`src/rtl/max_result_monitor.sv`:
```
// Self-checking monitor for a two-operand unsigned max unit: recomputes max through
// a 2-stage pipeline, counts checks/mismatches per frame and captures the first mismatch.
module max_result_monitor #(
  parameter int DATA_WIDTH = 8,
  parameter int FRAME_LEN  = 3,
  parameter int CNT_WIDTH  = 16
) (
  input  logic                  clk,
  input  logic                  rst,
  input  logic                  start,
  input  logic                  sample_valid,
  input  logic [DATA_WIDTH-1:0] number1,
  input  logic [DATA_WIDTH-1:0] number2,
  input  logic [DATA_WIDTH-1:0] result,
  output logic                  busy,
  output logic                  done,
  output logic                  pass,
  output logic [CNT_WIDTH-1:0]  check_count,
  output logic [CNT_WIDTH-1:0]  error_count,
  output logic [CNT_WIDTH-1:0]  first_err_index,
  output logic [DATA_WIDTH-1:0] first_err_expected,
  output logic [DATA_WIDTH-1:0] first_err_actual
);

  typedef enum logic [1:0] {IDLE, RUN, DONE} state_t;

  localparam logic [CNT_WIDTH-1:0] FRAME_LEN_C = CNT_WIDTH'(FRAME_LEN);
  localparam logic [CNT_WIDTH-1:0] CNT_MAX     = '1;

  state_t                state_q;
  logic [CNT_WIDTH-1:0]  acc_q;
  logic                  s1_v_q;
  logic [DATA_WIDTH-1:0] s1_n1_q, s1_n2_q, s1_res_q;
  logic [CNT_WIDTH-1:0]  s1_idx_q;
  logic                  s2_v_q;
  logic [DATA_WIDTH-1:0] s2_exp_q, s2_res_q;
  logic [CNT_WIDTH-1:0]  s2_idx_q;
  logic [CNT_WIDTH-1:0]  chk_q, err_q, fidx_q;
  logic [DATA_WIDTH-1:0] fexp_q, fact_q;
  logic                  busy_q, done_q, pass_q;

  logic                  accept;
  logic                  mismatch;
  logic                  last_retire;
  logic [DATA_WIDTH-1:0] s1_exp;
  logic [CNT_WIDTH-1:0]  chk_d, err_d;

  always_comb begin
    accept      = (state_q == RUN) && sample_valid && (acc_q < FRAME_LEN_C);
    s1_exp      = (s1_n1_q >= s1_n2_q) ? s1_n1_q : s1_n2_q;
    mismatch    = s2_v_q && (s2_exp_q != s2_res_q);
    // The final sample retires when the frame is fully accepted and stage 1 has drained.
    last_retire = (state_q == RUN) && s2_v_q && !s1_v_q && (acc_q == FRAME_LEN_C);
    chk_d       = chk_q;
    err_d       = err_q;
    if (s2_v_q && (chk_q != CNT_MAX)) chk_d = chk_q + 1'b1;
    if (mismatch && (err_q != CNT_MAX)) err_d = err_q + 1'b1;
  end

  always_ff @(posedge clk) begin
    if (rst) begin
      state_q  <= IDLE;
      acc_q    <= '0;
      s1_v_q   <= 1'b0;
      s1_n1_q  <= '0;
      s1_n2_q  <= '0;
      s1_res_q <= '0;
      s1_idx_q <= '0;
      s2_v_q   <= 1'b0;
      s2_exp_q <= '0;
      s2_res_q <= '0;
      s2_idx_q <= '0;
      chk_q    <= '0;
      err_q    <= '0;
      fidx_q   <= '0;
      fexp_q   <= '0;
      fact_q   <= '0;
      busy_q   <= 1'b0;
      done_q   <= 1'b0;
      pass_q   <= 1'b0;
    end else begin
      s1_v_q <= accept;
      if (accept) begin
        s1_n1_q  <= number1;
        s1_n2_q  <= number2;
        s1_res_q <= result;
        s1_idx_q <= acc_q;
        acc_q    <= acc_q + 1'b1;
      end
      s2_v_q   <= s1_v_q;
      s2_exp_q <= s1_exp;
      s2_res_q <= s1_res_q;
      s2_idx_q <= s1_idx_q;

      case (state_q)
        IDLE, DONE: begin
          if (start) begin
            state_q <= RUN;
            busy_q  <= 1'b1;
            done_q  <= 1'b0;
            pass_q  <= 1'b0;
            acc_q   <= '0;
            chk_q   <= '0;
            err_q   <= '0;
            fidx_q  <= '0;
            fexp_q  <= '0;
            fact_q  <= '0;
          end
        end
        RUN: begin
          chk_q <= chk_d;
          err_q <= err_d;
          if (mismatch && (err_q == '0)) begin
            fidx_q <= s2_idx_q;
            fexp_q <= s2_exp_q;
            fact_q <= s2_res_q;
          end
          if (last_retire) begin
            state_q <= DONE;
            busy_q  <= 1'b0;
            done_q  <= 1'b1;
            pass_q  <= (err_d == '0);
          end
        end
        default: state_q <= IDLE;
      endcase
    end
  end

  assign busy               = busy_q;
  assign done               = done_q;
  assign pass               = pass_q;
  assign check_count        = chk_q;
  assign error_count        = err_q;
  assign first_err_index    = fidx_q;
  assign first_err_expected = fexp_q;
  assign first_err_actual   = fact_q;

endmodule

```
`config.mk`:
```
export PLATFORM = ihp-sg13g2
export DESIGN_NAME = max_result_monitor
export DESIGN_NICKNAME = d
export VERILOG_FILES = /design/src/rtl/max_result_monitor.sv
export SDC_FILE = /design/constraint.sdc
export NUM_CORES = 1
export LEC_CHECK = 0
export BUFFER_PORTS_ARGS = -buffer_cell sg13g2_buf_4
export CORE_ASPECT_RATIO = 0.7
export CORE_UTILIZATION = 51
export CTS_CLUSTER_SIZE = 6
export DETAILED_ROUTE_END_ITERATION = 12
export GPL_TIMING_DRIVEN = 0
export PLACE_DENSITY = 0.82
export SYNTH_ARGS = -nofsm -noshare
export SYNTH_HDL_FRONTEND = slang
export SYNTH_SLANG_ARGS = --single-unit
```
`constraint.sdc`:
```
create_clock -name clk -period 3.8 [get_ports clk]
set_clock_uncertainty 0.1 [all_clocks]
set_input_delay 1.14 -clock clk [delete_from_list [all_inputs] [get_ports clk]]
set_output_delay 1.14 -clock clk [all_outputs]
set_load 0.005 [all_outputs]
```
`ihp-sg13g2_excerpts/config.mk`:
```
# From ihp-sg13g2/config.mk (excerpt)
# The design's config.mk overrides what is set with ?=.
export DONT_USE_CELLS += \
sg13g2_lgcp_1 \
sg13g2_sighold \
sg13g2_slgcp_1 \
sg13g2_dfrbp_2
export IO_PLACER_V ?= Metal2
export IO_PLACER_H ?= Metal3
export CORE_MARGIN ?= 17.5
export PLACE_DENSITY ?= 0.65
export MIN_ROUTING_LAYER    ?= Metal2
export MAX_ROUTING_LAYER    ?= Metal5
```
`ihp-sg13g2_excerpts/tech.lef`:
```
# From ihp-sg13g2/lef/sg13g2_tech.lef (excerpt)
LAYER Metal2
  TYPE ROUTING ;
  DIRECTION VERTICAL ;
  PITCH 0.48 ;
  WIDTH 0.20 ;
END Metal2
LAYER Metal3
  TYPE ROUTING ;
  DIRECTION HORIZONTAL ;
  PITCH 0.42 ;
  WIDTH 0.20 ;
END Metal3
LAYER Metal4
  TYPE ROUTING ;
  DIRECTION VERTICAL ;
  PITCH 0.48 ;
  WIDTH 0.20 ;
END Metal4
LAYER Metal5
  TYPE ROUTING ;
  DIRECTION HORIZONTAL ;
  PITCH 0.42 ;
  WIDTH 0.20 ;
END Metal5
# From ihp-sg13g2/lef/sg13g2_stdcell.lef (excerpt)
SITE CoreSite
  CLASS CORE ;
  SIZE 0.48 BY 3.78 ;
END CoreSite
```
`ihp-sg13g2_excerpts/setRC.tcl`:
```
# From ihp-sg13g2/setRC.tcl (excerpt)
# kohm/um and pF/um, for estimates until the routed wires are extracted.
set_layer_rc -layer Metal2 -resistance 2.53519E-03 -capacitance 1.69121E-04
set_layer_rc -layer Metal3 -resistance 1.54329E-03 -capacitance 1.82832E-04
set_layer_rc -layer Metal4 -resistance 6.31424E-04 -capacitance 1.66454E-04
set_layer_rc -layer Metal5 -resistance 6.84051E-04 -capacitance 8.57431E-05
set_wire_rc -signal -resistance 2.07259E-03 -capacitance 1.73072E-04
set_wire_rc -clock -resistance 2.48603E-03 -capacitance 1.44812E-04
```
`ihp-sg13g2_excerpts/cells.lib`:
```
/* An excerpt, not the whole library; the values are those that the flow read. It holds, for a
   selection of cell families, the type with the most total area after synthesis of run 1. Some
   cells of the worst setup path after synthesis of run 1 are included. Some of that path's arcs
   have their delay table, with only the index points near the path's slews and loads. Of an arc's
   conditions, only those that set its delay on the path are kept. Everything else is left out. */
/* ihp-sg13g2/lib/sg13g2_stdcell_typ_1p20V_25C.lib */
library (sg13g2_stdcell_typ_1p20V_25C) {
  delay_model : table_lookup;
  capacitive_load_unit (1,pf);
  leakage_power_unit : "1pW";
  time_unit : "1ns";
  voltage_unit : "1V";
  input_threshold_pct_fall : 50;
  input_threshold_pct_rise : 50;
  nom_temperature : 25;
  nom_voltage : 1.2;
  output_threshold_pct_fall : 50;
  output_threshold_pct_rise : 50;
  slew_lower_threshold_pct_fall : 20;
  slew_lower_threshold_pct_rise : 20;
  slew_upper_threshold_pct_fall : 80;
  slew_upper_threshold_pct_rise : 80;
  operating_conditions (sg13g2_stdcell_typ_1p20V_25C) {
    process : 1;
    temperature : 25;
    voltage : 1.2;
  }
  lu_table_template (TIMING_DELAY_7x7ds1) {
    variable_1 : input_net_transition;
    variable_2 : total_output_net_capacitance;
  }
  cell (sg13g2_a21oi_1) {
    area : 9.072;
    cell_leakage_power : 114.477;
    pin (Y) {
      direction : "output";
      function : "!((A1*A2)+B1)";
      max_capacitance : 0.3;
    }
    pin (A1) {
      direction : "input";
      capacitance : 0.00301392;
      rise_capacitance : 0.00298592;
      fall_capacitance : 0.00304192;
    }
    pin (A2) {
      direction : "input";
      capacitance : 0.00304949;
      rise_capacitance : 0.00309582;
      fall_capacitance : 0.00300316;
    }
    pin (B1) {
      direction : "input";
      capacitance : 0.00287829;
      rise_capacitance : 0.0029488;
      fall_capacitance : 0.00280779;
    }
  }
  cell (sg13g2_a21oi_2) {
    area : 14.5152;
    pin (Y) {
      direction : "output";
      function : "!((A1*A2)+B1)";
      max_capacitance : 0.6;
      timing () {
        related_pin : "B1";
        timing_sense : negative_unate;
        timing_type : combinational;
        when : "(A1 * !A2)";
        cell_fall (TIMING_DELAY_7x7ds1) {
          index_1 ("0.174, 0.3294");
          index_2 ("0.001, 0.0468");
          values ( \
            "0.0497939, 0.154382", \
            "0.0622819, 0.205823" \
          );
        }
      }
    }
    pin (A1) {
      direction : "input";
      capacitance : 0.00581304;
      rise_capacitance : 0.00575811;
      fall_capacitance : 0.00586796;
    }
    pin (A2) {
      direction : "input";
      capacitance : 0.00608028;
      rise_capacitance : 0.00617136;
      fall_capacitance : 0.0059892;
    }
    pin (B1) {
      direction : "input";
      capacitance : 0.00564011;
      rise_capacitance : 0.00578165;
      fall_capacitance : 0.00549856;
    }
  }
  cell (sg13g2_and2_1) {
    area : 9.072;
    cell_leakage_power : 137.61;
    pin (X) {
      direction : "output";
      function : "(A*B)";
      max_capacitance : 0.3;
    }
    pin (A) {
      direction : "input";
      capacitance : 0.00254256;
      rise_capacitance : 0.00254437;
      fall_capacitance : 0.00254074;
    }
    pin (B) {
      direction : "input";
      capacitance : 0.00253612;
      rise_capacitance : 0.0025895;
      fall_capacitance : 0.00248274;
    }
  }
  cell (sg13g2_buf_1) {
    area : 7.2576;
    pin (X) {
      direction : "output";
      function : "A";
      max_capacitance : 0.3;
      timing () {
        related_pin : "A";
        timing_sense : positive_unate;
        timing_type : combinational;
        cell_rise (TIMING_DELAY_7x7ds1) {
          index_1 ("0.0186, 0.0966, 0.174");
          index_2 ("0.001, 0.0234, 0.039, 0.0648");
          values ( \
            "0.0497009, 0.115315, 0.158891, 0.230819", \
            "0.0829743, 0.149228, 0.192875, 0.26469", \
            "0.103788, 0.170779, 0.214343, 0.286279" \
          );
        }
      }
    }
    pin (A) {
      direction : "input";
      capacitance : 0.00226339;
      rise_capacitance : 0.00229273;
      fall_capacitance : 0.00223405;
    }
  }
  cell (sg13g2_dfrbpq_1) {
    area : 48.9888;
    cell_leakage_power : 510.516;
    pin (Q) {
      direction : "output";
      function : "IQ";
      max_capacitance : 0.3;
    }
    pin (CLK) {
      direction : "input";
      capacitance : 0.00276968;
      rise_capacitance : 0.00296935;
      fall_capacitance : 0.00253673;
    }
    pin (D) {
      direction : "input";
      capacitance : 0.00141962;
      rise_capacitance : 0.00140953;
      fall_capacitance : 0.00142972;
    }
    pin (RESET_B) {
      direction : "input";
      capacitance : 0.00508666;
      rise_capacitance : 0.00509659;
      fall_capacitance : 0.00507838;
    }
    ff (IQ,IQN) {
      clear : "RESET_B'";
      clocked_on : "CLK";
      next_state : "D";
    }
  }
  cell (sg13g2_nand2_1) {
    area : 7.2576;
    cell_leakage_power : 81.2456;
    pin (Y) {
      direction : "output";
      function : "!(A*B)";
      max_capacitance : 0.3;
    }
    pin (A) {
      direction : "input";
      capacitance : 0.00288593;
      rise_capacitance : 0.00292764;
      fall_capacitance : 0.00284422;
    }
    pin (B) {
      direction : "input";
      capacitance : 0.00297812;
      rise_capacitance : 0.00309603;
      fall_capacitance : 0.0028602;
    }
  }
  cell (sg13g2_nor2b_1) {
    area : 9.072;
    cell_leakage_power : 130.258;
    pin (Y) {
      direction : "output";
      function : "!(A+!B_N)";
      max_capacitance : 0.3;
    }
    pin (A) {
      direction : "input";
      capacitance : 0.00292348;
      rise_capacitance : 0.00299738;
      fall_capacitance : 0.00284958;
    }
    pin (B_N) {
      direction : "input";
      capacitance : 0.00226593;
      rise_capacitance : 0.00229613;
      fall_capacitance : 0.00223574;
    }
  }
}
```
### The excerpt's cells in the synthesized netlist of run 1

Instances and area
* dfrbpq_1: count 159, area of all instances 7789.2 um^2
* nand2_1: count 83, area of all instances 602.4 um^2
* a21oi_1: count 60, area of all instances 544.3 um^2
* a21oi_2: count 34, area of all instances 493.5 um^2
* nor2b_1: count 44, area of all instances 399.2 um^2
* and2_1: count 38, area of all instances 344.7 um^2
* buf_1: count 37, area of all instances 268.5 um^2
* types not in the excerpt (27): count 326, area of all instances 3550.6 um^2
* all cells: count 781, area of all instances 13992.4 um^2

### Cell delays on the worst setup path before layout of run 1

OpenSTA, ideal clock, no wires.

* path kind: input port to flip-flop
* input arrival: 1.1400 ns

Arc by arc
* buf_1: arc A -> X, edges rise -> rise, input transition 0.0000 ns, load capacitance 0.0098 pF, arc delay 0.0676 ns
* buf_1: arc A -> X, edges rise -> rise, input transition 0.0494 ns, load capacitance 0.0264 pF, arc delay 0.1372 ns
* buf_1: arc A -> X, edges rise -> rise, input transition 0.1161 ns, load capacitance 0.0242 pF, arc delay 0.1570 ns
* buf_1: arc A -> X, edges rise -> rise, input transition 0.1076 ns, load capacitance 0.0578 pF, arc delay 0.2483 ns
* a21oi_2: arc B1 -> Y, edges rise -> fall, input transition 0.2427 ns, load capacitance 0.0014 pF, arc delay 0.0565 ns

* arrival: 1.8067 ns
* data required time: 3.5676 ns
* setup slack: 1.7609 ns

==> results by group, run 1 <==
Run status
  • Status: finished with violations
  • Failing checks: fanout limit

Synthesis
  • Synth top area share: 55.7%
  • Gate Count Post-Synth: 781
  • Most used DFF post-synth: dfrbpq_1
  • Yosys cell types: 34
  • Cell Area, Synth: 14000 sq um
  • Largest area contributor in the netlist: dfrbpq_1
  • Warning count from the yosys run: 1
  • Syn avg cell area: 17.9 sq um
  • Synth Register Bits: 159
  • Largest cells by area after synthesis: dfrbpq_1, nand2_1, a21oi_1, a21oi_2, nand3_1
  • Sequential element share of the synthesized area: 55.7%

GRT
  • Grt total ovfl: 0
  • Initial antenna violation count: 0
  • First-pass GRT wire length: 45100 um
  • Vias in the first global route: 6592
  • Largest net degree at the start of global routing: 17
  • Gr usage total: 9.53%

Drt
  • Drt drc: 0
  • Via Count: 6304
  • Drt first pass iters: 4
  • Initial drt markers: 299
  • Final WL: 28400 um
  • Vias per cell: 5.60
  • DR WL/cell: 25.3 um
  • Detail Route Antenna Nets: 0

STA
  • Worst-Margin Slew: 0.357 ns
  • Max-fanout violation count: 1
  • Setup Viol. Count Final: 0
  • Final hold violation count: 0
  • RSZ-0062 raised after global routing: false
  • Setup TNS: 0 ns
  • Fin worst setup slack: 1.26 ns
  • Fmax achieved: 394 MHz
  • Slew Viols, Final: 0
  • Final period util: 66.8%
  • Final min period: 2.54 ns
  • Slew headroom: 85.7%

Setup path
  • Reg-to-reg slack, setup: 1.80 ns
  • Critical path arrival: 2.67 ns
  • CP max FO: 8
  • CP top delay family: buffers and inverters
  • Reg2reg path depth: 11
  • CP cell instances: buf_1, buf_1, buf_1, buf_1, buf_1, buf_1, buf_1, nor2_1
  • Worst endpoint required time: 3.93 ns
  • Crit-path slowest cell: buf_1
  • R2R Path Start: error_count[12]$_SDFFE_PP0P_
  • Setup crit end kind: flip-flop
  • Largest stage delay on the critical path: 0.31 ns
  • Worst R2R End: first_err_actual[2]$_SDFFE_PP0P_
  • Cell mode on critical path: buf_1
  • Worst Path Buf+Inv: 7
  • Setup Crit Path Kind: in -> reg
  • Startpoint Class: primary input

Final layout
  • Layout area overhead: 30.9%
  • Final core utilization: 68.2%
  • # diodes: 0
  • Nets: 1154
  • Share of layout cells above drive strength 1: 21.3%
  • Final Non-Filler Cells: 1125

Pwr
  • Clock power share: 42.0%
  • Internal power: 3610 uW
  • Pwr dens: 235 nW/um^2
  • Sw power: 698 uW
  • Max rail drop VDD: 7110 uV
  • Gate power share: 4.7%
  • Sw Ratio: 16.2%
  • LEAKAGE: 0.657 uW
  • Power share of the sequential group: 53.4%

Clocking
  • Clock slew at reported path FFs: 0.02 ns
  • Latest clock arrival within the worst-skew pair: 0.37 ns
  • Clock sink count: 159
  • Post-cts sizing count: 0
  • Setup bufs post-CTS: 0
  • Largest buffer count on any clock path: 3
  • Clock Root Buffer: buf_8
  • CTS tree: built
  • H-tree depth: 5
  • Total CTS buffers: 49
  • Hold buffers post-CTS: 0

Hold path
  • Hold Crit Class: reg -> reg
  • Hold Path Depth: 1
  • Hold Crit Start: acc_q[6]$_SDFF_PP0_
  • Hold worst-path end: acc_q[6]$_SDFF_PP0_

Placed design
  • Placed Cells: 1075
  • Hpwl dp: 22200 um
  • Routability Congestion: 0.509
  • I/O Buffers: 93
  • Pre-CTS WS: 0.909 ns

Floorplan
  • Die Y: 174 um
  • Die Wd: 233 um
  • Well Taps: 0
  • FP Rows: 36
  • Initial Util: 52.1%
  • I/O pin count: 95
  • Die area: 40400 sq um
  • Core footprint: 26800 sq um

Run
  • Max cap viols: 0
## power by group through the flow
stage	logic [uW]	clock network, uW	registers, uW
4_1_cts	197	1820	2300
2_1_floorplan	124	0	2320
3_5_place_dp	195	0	2320
6_report	201	1810	2300
3_3_place_gp	177	0	2320
5_1_grt	221	1910	2300
## area by class of cell
| type | instances | area [sq um] |
|---|---|---|
| clock inverters | 1 | 5.44 |
| fillers | 1280 | 8530 |
| repair buffers | 136 | 1660 |
| flip-flops and latches | 159 | 7790 |
| multi-input cells | 534 | 5370 |
| inverters | 25 | 136 |
| tie cells | 159 | 1150 |
| plain buffers | 62 | 695 |
| clock buffers | 49 | 1500 |
## flip-flops by register name, summed over array words and instances (netlist names)
register / flops
acc_q: 16
busy: 1
check_count: 16
done: 1
error_count: 16
first_err_actual: 8
first_err_expected: 8
first_err_index: 16
pass: 1
s1_idx_q: 16
s1_n1_q: 8
s1_n2_q: 8
s1_res_q: 8
s1_v_q: 1
s2_exp_q: 8
s2_idx_q: 16
s2_res_q: 8
s2_v_q: 1
state_q: 2
## worst register-to-register path: stages (launching register included)
cell	delay [ns]
dfrbpq_1	0.19
buf_8	0.08
buf_1	0.13
nor4_2	0.23
nand3b_1	0.16
nor4_2	0.18
a21o_1	0.16
buf_4	0.11
buf_4	0.09
buf_1	0.17
nand3_1	0.17
a21oi_2	0.09
## how the worst max path moves through the flow
stage	start	to	slack (ns)	cells past startpoint
3_5_place_dp	rst	busy$_SDFFE_PP0P_	0.91	8
3_3_place_gp	rst	error_count[6]$_SDFFE_PP0P_	1.32	5
5_1_grt	rst	state_q[1]$_SDFFE_PP0P_	1.17	8
4_1_cts	rst	busy$_SDFFE_PP0P_	1.26	8
2_1_floorplan	rst	first_err_actual[5]$_SDFFE_PP0P_	1.76	5
6_report	rst	busy$_SDFFE_PP0P_	1.26	8
## cells in the final DEF (no fill, tap or decap), types with 16 or more instances in the layout
master      n
nor2_1     35
inv_1      26
dfrbpq_1  159
nand2_1    83
a21oi_1    60
buf_4     103
nand4_1    17
and2_1     38
buf_8      43
o21ai_1    21
tiehi     159
nand2_2    31
nand2b_1   17
a21oi_2    34
buf_16     16
buf_1      80
nor2b_1    44
nand3_1    52
## metrics by stage
stage	area [sq um]	hold WS, ns	total power [uW]
global route	18300	0.175	4430
detailed placement	16800	0.162	2510
finish	18300	0.170	4310
floorplan	15100	0.154	2440
global placement	16500	0.163	2500
CTS	18300	0.167	4320
## cells in the mapped netlist, types with 11 or more instances
master and number:
dfrbpq_1 159, nand2_1 83, a21oi_1 60, nand3_1 52, nor2b_1 44, and2_1 38
buf_1 37, nor2_1 35, a21oi_2 34, nand2_2 31, inv_1 25, o21ai_1 21
nand2b_1 17, nand4_1 17, nand3b_1 11, nor3_1 11
## per-layer routing
metal | track usage (%) | wire (um) | part of all wire, % | vias up
Metal3 | 16.4 | 13700 | 48 | 171
Metal1 | - | - | - | 3331
Metal2 | 22.1 | 13900 | 49 | 2794
Metal5 | 0 | 81 | 0.29 | -
Metal4 | 0.0967 | 798 | 2.8 | 8
## kinds of logic (layout without fill, tap and decap cells)
kind of cell,Yosys count,count (layout),synth area share [%]
other,1,159,0.0519
AO/OA/AOI/OAI,133,133,10.4
XOR/XNOR,9,9,0.934
buffers and inverters,87,273,5.94
multiplexers,10,10,1.30
flip-flops,159,159,55.7
AND/OR/NAND/NOR,382,382,25.7
No activity file was read; power rests on OpenSTA's default activity.
==> run 2, diff against run 1 <==
Settings changed: PLACE_DENSITY 0.82 to 0.85.
Clock period 3.8 ns to 2.1 ns, I/O delays scaled along.
==> results by group, run 2 (same netlist as run 1, synthesis figures left out) <==
Final layout
  • Nets: 1154
  • Fin area: 18300 sq um
  • Share of layout cells above drive strength 1: 21.4%
  • Layout area overhead: 30.9%
  • Commonest cells after routing, fill and taps aside: dfrbpq_1, tiehi, buf_4, nand2_1, buf_1
  • # diodes: 0
  • Layout filler cell count: 1280

GRT
  • Vias in the first global route: 6653
  • Most used routing layer: Metal2
  • First-pass GRT wire length: 46800 um
  • Global routing usage on Metal4: 0.129%
  • Largest net degree at the start of global routing: 17
  • Initial antenna violation count: 0
  • Grt total ovfl: 0
  • Gr usage total: 9.99%
  • GR Layer Usage Metal2: 24.1%
  • Metal3 Usage GRT: 16.5%

Setup path
  • Startpoint Class: flip-flop
  • Cell mode on critical path: a21oi_2
  • Worst Path Buf+Inv: 2
  • R2R Path Start: s2_exp_q[0]$_SDFF_PP0_
  • Setup crit end kind: flip-flop
  • CP max FO: 8
  • Worst endpoint required time: 2.23 ns
  • CP top delay family: compound AO/OA/AOI/OAI gates
  • Critical path arrival: 2.12 ns
  • Setup Crit Path Kind: reg -> reg
  • Crit-path slowest cell: nor4_2
  • CP cell instances: xor2_1, nor4_2, a21oi_2, a21oi_2, buf_8, buf_1, nand2_2, a21oi_2
  • Largest stage delay on the critical path: 0.32 ns
  • Worst Setup SP: s2_exp_q[0]$_SDFF_PP0_
  • WP depth: 8
  • Reg2reg path depth: 8

STA
  • Slew headroom: 86.5%
  • RSZ-0062 raised after global routing: true
  • Final hold violation count: 0
  • Setup Viol. Count Final: 0
  • Slew Viols, Final: 0
  • Final min period: 1.99 ns
  • Final period util: 94.7%
  • Max-fanout violation count: 1
  • Fmax achieved: 503 MHz
  • Worst-Margin Slew: 0.339 ns
  • Fin worst setup slack: 0.112 ns

Drt
  • Metal4 WL post-DR: 1070 um
  • Vias per cell: 5.69
  • Drt drc: 0
  • Detail Route Antenna Nets: 0
  • Metal3 WL: 13900 um
  • Via Count: 6399
  • DR WL/cell: 26.6 um
  • Drt first pass iters: 4
  • Final WL: 29900 um
  • Wire length on Metal2: 14900 um
  • Initial drt markers: 322

Pwr
  • Pwr dens: 426 nW/um^2
  • Max rail drop VDD: 7350 uV
  • LEAKAGE: 0.655 uW

Floorplan
  • Well Taps: 0
  • Initial Util: 52.1%
  • Core footprint: 26800 sq um
  • I/O pin count: 95
  • Die area: 40400 sq um
  • Die Wd: 233 um
  • FP Rows: 36
  • Die Y: 174 um

Hold path
  • Hold Path Depth: 1
  • Hold Crit Start: acc_q[14]$_SDFF_PP0_
  • Hold Crit Class: reg -> reg

Clocking
  • Clock slew at reported path FFs: 0.02 ns
  • H-tree depth: 5
  • Hold buffers post-CTS: 0
  • CTS tree: built
  • Clock sink count: 159
  • Latest clock arrival within the worst-skew pair: 0.37 ns
  • Largest buffer count on any clock path: 3
  • Total CTS buffers: 49
  • Setup bufs post-CTS: 0
  • Clock Root Buffer: buf_8

Run status
  • Failing checks: fanout limit
  • Status: finished with violations

Placed design
  • Post-DP Area: 16800 sq um
  • I/O Buffers: 93
  • Pre-CTS WS: -0.309 ns
  • Hpwl dp: 23000 um
  • Routability Congestion: 0.499

Run
  • Max cap viols: 0
run 2: changes by cell type in the layout (fill, tap and decap cells not counted):
| cell | change |
|---|---|
| buf_2 | +1 |
| buf_1 | -1 |
run 2: path summary, 6_finish.rpt:
check | end | slack [ns]
min | acc_q[14]$_SDFF_PP0_ | 0.17
min reg2reg | acc_q[14]$_SDFF_PP0_ | 0.17
max | first_err_actual[3]$_SDFFE_PP0P_ | 0.11
max reg2reg | first_err_actual[3]$_SDFFE_PP0P_ | 0.11
run 2: metal layers:
metal | part of all wire, % | vias to the layer above
Metal1 | - | 3330
Metal2 | 50 | 2862
Metal3 | 46 | 207
Metal4 | 3.6 | 0
Metal5 | 0 | -
run 2: timing repair:
action,4_1_cts,5_1_grt
endpoints found under the hold margin,0,0
endpoints found under the setup margin,0,18
gates resized for setup,0,1
run 2: layout make-up:
class	instances	area, sq um	area share [%]
tie	159	1150	6.30
buffer	62	695	3.79
clock inverter	1	5.44	0.0297
clock buffer	49	1500	8.21
multi-input combinational	534	5370	29.3
inverter	25	136	0.743
timing repair buffer	136	1660	9.09
sequential	159	7790	42.5
run 2: stage by stage:
step | utilization [%] | hold slack [ns] | total power, uW | TNS [ns] | cells
after global placement | 61.4 | 0.162 | 4520 | 0 | 1032
after detailed placement | 62.6 | 0.163 | 4550 | -4.47 | 1075
final | 68.2 | 0.169 | 7810 | 0 | 1125
after CTS | 68.2 | 0.155 | 7810 | 0 | 1125
after global routing | 68.2 | 0.175 | 8000 | -0.0228 | 1125
after floorplan | - | 0.154 | 4420 | 0 | 939
run 2: report_power, final:
part           switching [uW]  internal, uW  total, uW
registers                17.5          4150       4160
logic                     233           134        367
clock network            1020          2260       3280
==> run 3, diff against run 2 <==
Settings changed: CORE_UTILIZATION 51 to 30, PLACE_DENSITY 0.85 to 0.58, RECOVER_POWER set to 25.
==> results by group, run 3 (same netlist as run 1, synthesis figures left out) <==
Setup path
  • CP max FO: 8
  • Critical path arrival: 2.10 ns
  • Worst Path Buf+Inv: 7
  • CP Capture Point: first_err_index[9]$_SDFFE_PP0P_
  • Worst R2R End: first_err_index[4]$_SDFFE_PP0P_
  • R2R Path Start: s2_exp_q[1]$_SDFF_PP0_
  • Largest stage delay on the critical path: 0.28 ns
  • Setup crit end kind: flip-flop
  • WP depth: 8
  • CP top delay family: buffers and inverters
  • Startpoint Class: primary input
  • Reg-to-reg slack, setup: 0.17 ns
  • CP cell instances: buf_1, buf_1, buf_1, buf_1, buf_1, buf_1, buf_1, a21oi_2
  • Worst endpoint required time: 2.24 ns
  • Setup Crit Path Kind: in -> reg
  • Crit-path slowest cell: buf_1
  • Reg2reg path depth: 8
  • Worst Setup SP: rst
  • Cell mode on critical path: buf_1

Pwr
  • Internal power: 6540 uW
  • Power share of the sequential group: 53.2%
  • Sw power: 1290 uW
  • LEAKAGE: 1.83 uW
  • Gate power share: 4.7%
  • Sw Ratio: 16.5%
  • Max rail drop VDD: 4750 uV
  • Clock power share: 42.2%
  • Pwr dens: 429 nW/um^2

Placed design
  • Placed Cells: 1075
  • I/O Buffers: 93
  • Routability Congestion: 0.506
  • Hpwl dp: 24500 um

STA
  • Final hold violation count: 0
  • RSZ-0062 raised after global routing: false
  • Worst-Margin Slew: 0.346 ns
  • Fmax achieved: 511 MHz
  • Slew headroom: 86.2%
  • Final hold slack: 0.164 ns
  • Setup Viol. Count Final: 0
  • Slew Viols, Final: 0
  • Final min period: 1.96 ns
  • Final period util: 93.2%
  • Max-fanout violation count: 1

Final layout
  • Layout filler cell count: 2834
  • Share of layout cells above drive strength 1: 18.6%
  • Multi-input gate area: 5370 sq um
  • Nets: 1155
  • FF/Latch Area: 7790 sq um
  • Commonest cells after routing, fill and taps aside: dfrbpq_1, tiehi, buf_1, nand2_1, buf_4
  • # diodes: 0
  • Final Non-Filler Cells: 1126
  • Layout area overhead: 30.4%

Floorplan
  • Die Y: 216 um
  • Core footprint: 45800 sq um
  • I/O pin count: 95
  • FP Rows: 47
  • Die area: 63200 sq um
  • Initial Util: 30.6%
  • Die Wd: 293 um
  • Well Taps: 0

Clocking
  • Clock sink count: 159
  • CTS tree: built
  • Hold buffers post-CTS: 0
  • Largest buffer count on any clock path: 3
  • Clock Root Buffer: buf_8
  • H-tree depth: 5
  • Total CTS buffers: 49
  • Latest clock arrival within the worst-skew pair: 0.37 ns
  • Clock slew at reported path FFs: 0.03 ns

Drt
  • DR WL/cell: 27.3 um
  • Detail Route Antenna Nets: 0
  • Drt drc: 0
  • Via Count: 6114
  • Drt first pass iters: 5
  • Final WL: 30700 um
  • Initial drt markers: 203
  • Vias per cell: 5.43

Run status
  • Failing checks: fanout limit
  • Status: finished with violations

GRT
  • Largest net degree at the start of global routing: 17
  • Initial antenna violation count: 0
  • Vias in the first global route: 6603
  • Grt total ovfl: 0
  • Gr usage total: 6.59%
  • First-pass GRT wire length: 46900 um

Run
  • Max cap viols: 0

Hold path
  • Hold Crit Class: reg -> reg
  • Hold Path Depth: 1
run 3: worst min path at each step:
stage,slack [ns],endpoint,start
after CTS,0.17,s2_idx_q[13]$_SDFF_PP0_,s1_idx_q[13]$_SDFFE_PP0P_
after floorplan,0.15,acc_q[13]$_SDFF_PP0_,acc_q[13]$_SDFF_PP0_
after global routing,0.17,s2_idx_q[13]$_SDFF_PP0_,s1_idx_q[13]$_SDFFE_PP0P_
after global placement,0.16,s2_idx_q[13]$_SDFF_PP0_,s1_idx_q[13]$_SDFFE_PP0P_
final,0.16,s2_idx_q[13]$_SDFF_PP0_,s1_idx_q[13]$_SDFFE_PP0P_
after detailed placement,0.16,s2_idx_q[13]$_SDFF_PP0_,s1_idx_q[13]$_SDFFE_PP0P_
run 3: what timing repair did:
item	4_1_cts	5_1_grt
setup buffers	0	1
gates resized for setup	0	2
setup endpoints to repair	0	36
run 3: per-stage QoR:
| stage | cell area [sq um] | setup TNS, ns | total power (uW) | utilization [%] | setup WS [ns] |
|---|---|---|---|---|---|
| 2_1_floorplan | 15100 | 0 | 4420 | - | 0.571 |
| 3_3_place_gp | 16500 | 0 | 4530 | 36.0 | 0.0802 |
| 3_5_place_dp | 16800 | -10.53 | 4560 | 36.7 | -0.251 |
| 4_1_cts | 18300 | 0 | 7890 | 40.0 | 0.0656 |
| 5_1_grt | 18200 | 0 | 8070 | 39.9 | 0.0344 |
| 6_report | 18200 | 0 | 7830 | 39.9 | 0.143 |
run 3: layout make-up:
type	count	share of cell area (%)
sequential	159	42.7
tie	159	6.32
clock buffer	49	8.24
clock inverter	1	0.0298
inverter	25	0.746
timing repair buffer	137	8.77
multi-input combinational	534	29.4
buffer	62	3.81
run 3: power groups by stage:
stage | combinational [uW] | clock (uW) | sequential, uW
after floorplan | 225 | 0 | 4190
after global placement | 329 | 0 | 4200
after detailed placement | 360 | 0 | 4200
after CTS | 361 | 3360 | 4160
after global routing | 404 | 3500 | 4160
final | 365 | 3300 | 4160
run 3: routing by layer:
metal	track usage, %	vias to the layer above	wire length [um]
Metal5	0	-	2
Metal4	0	2	278
Metal3	12.7	67	16200
Metal2	13.7	2719	14300
Metal1	-	3326	-
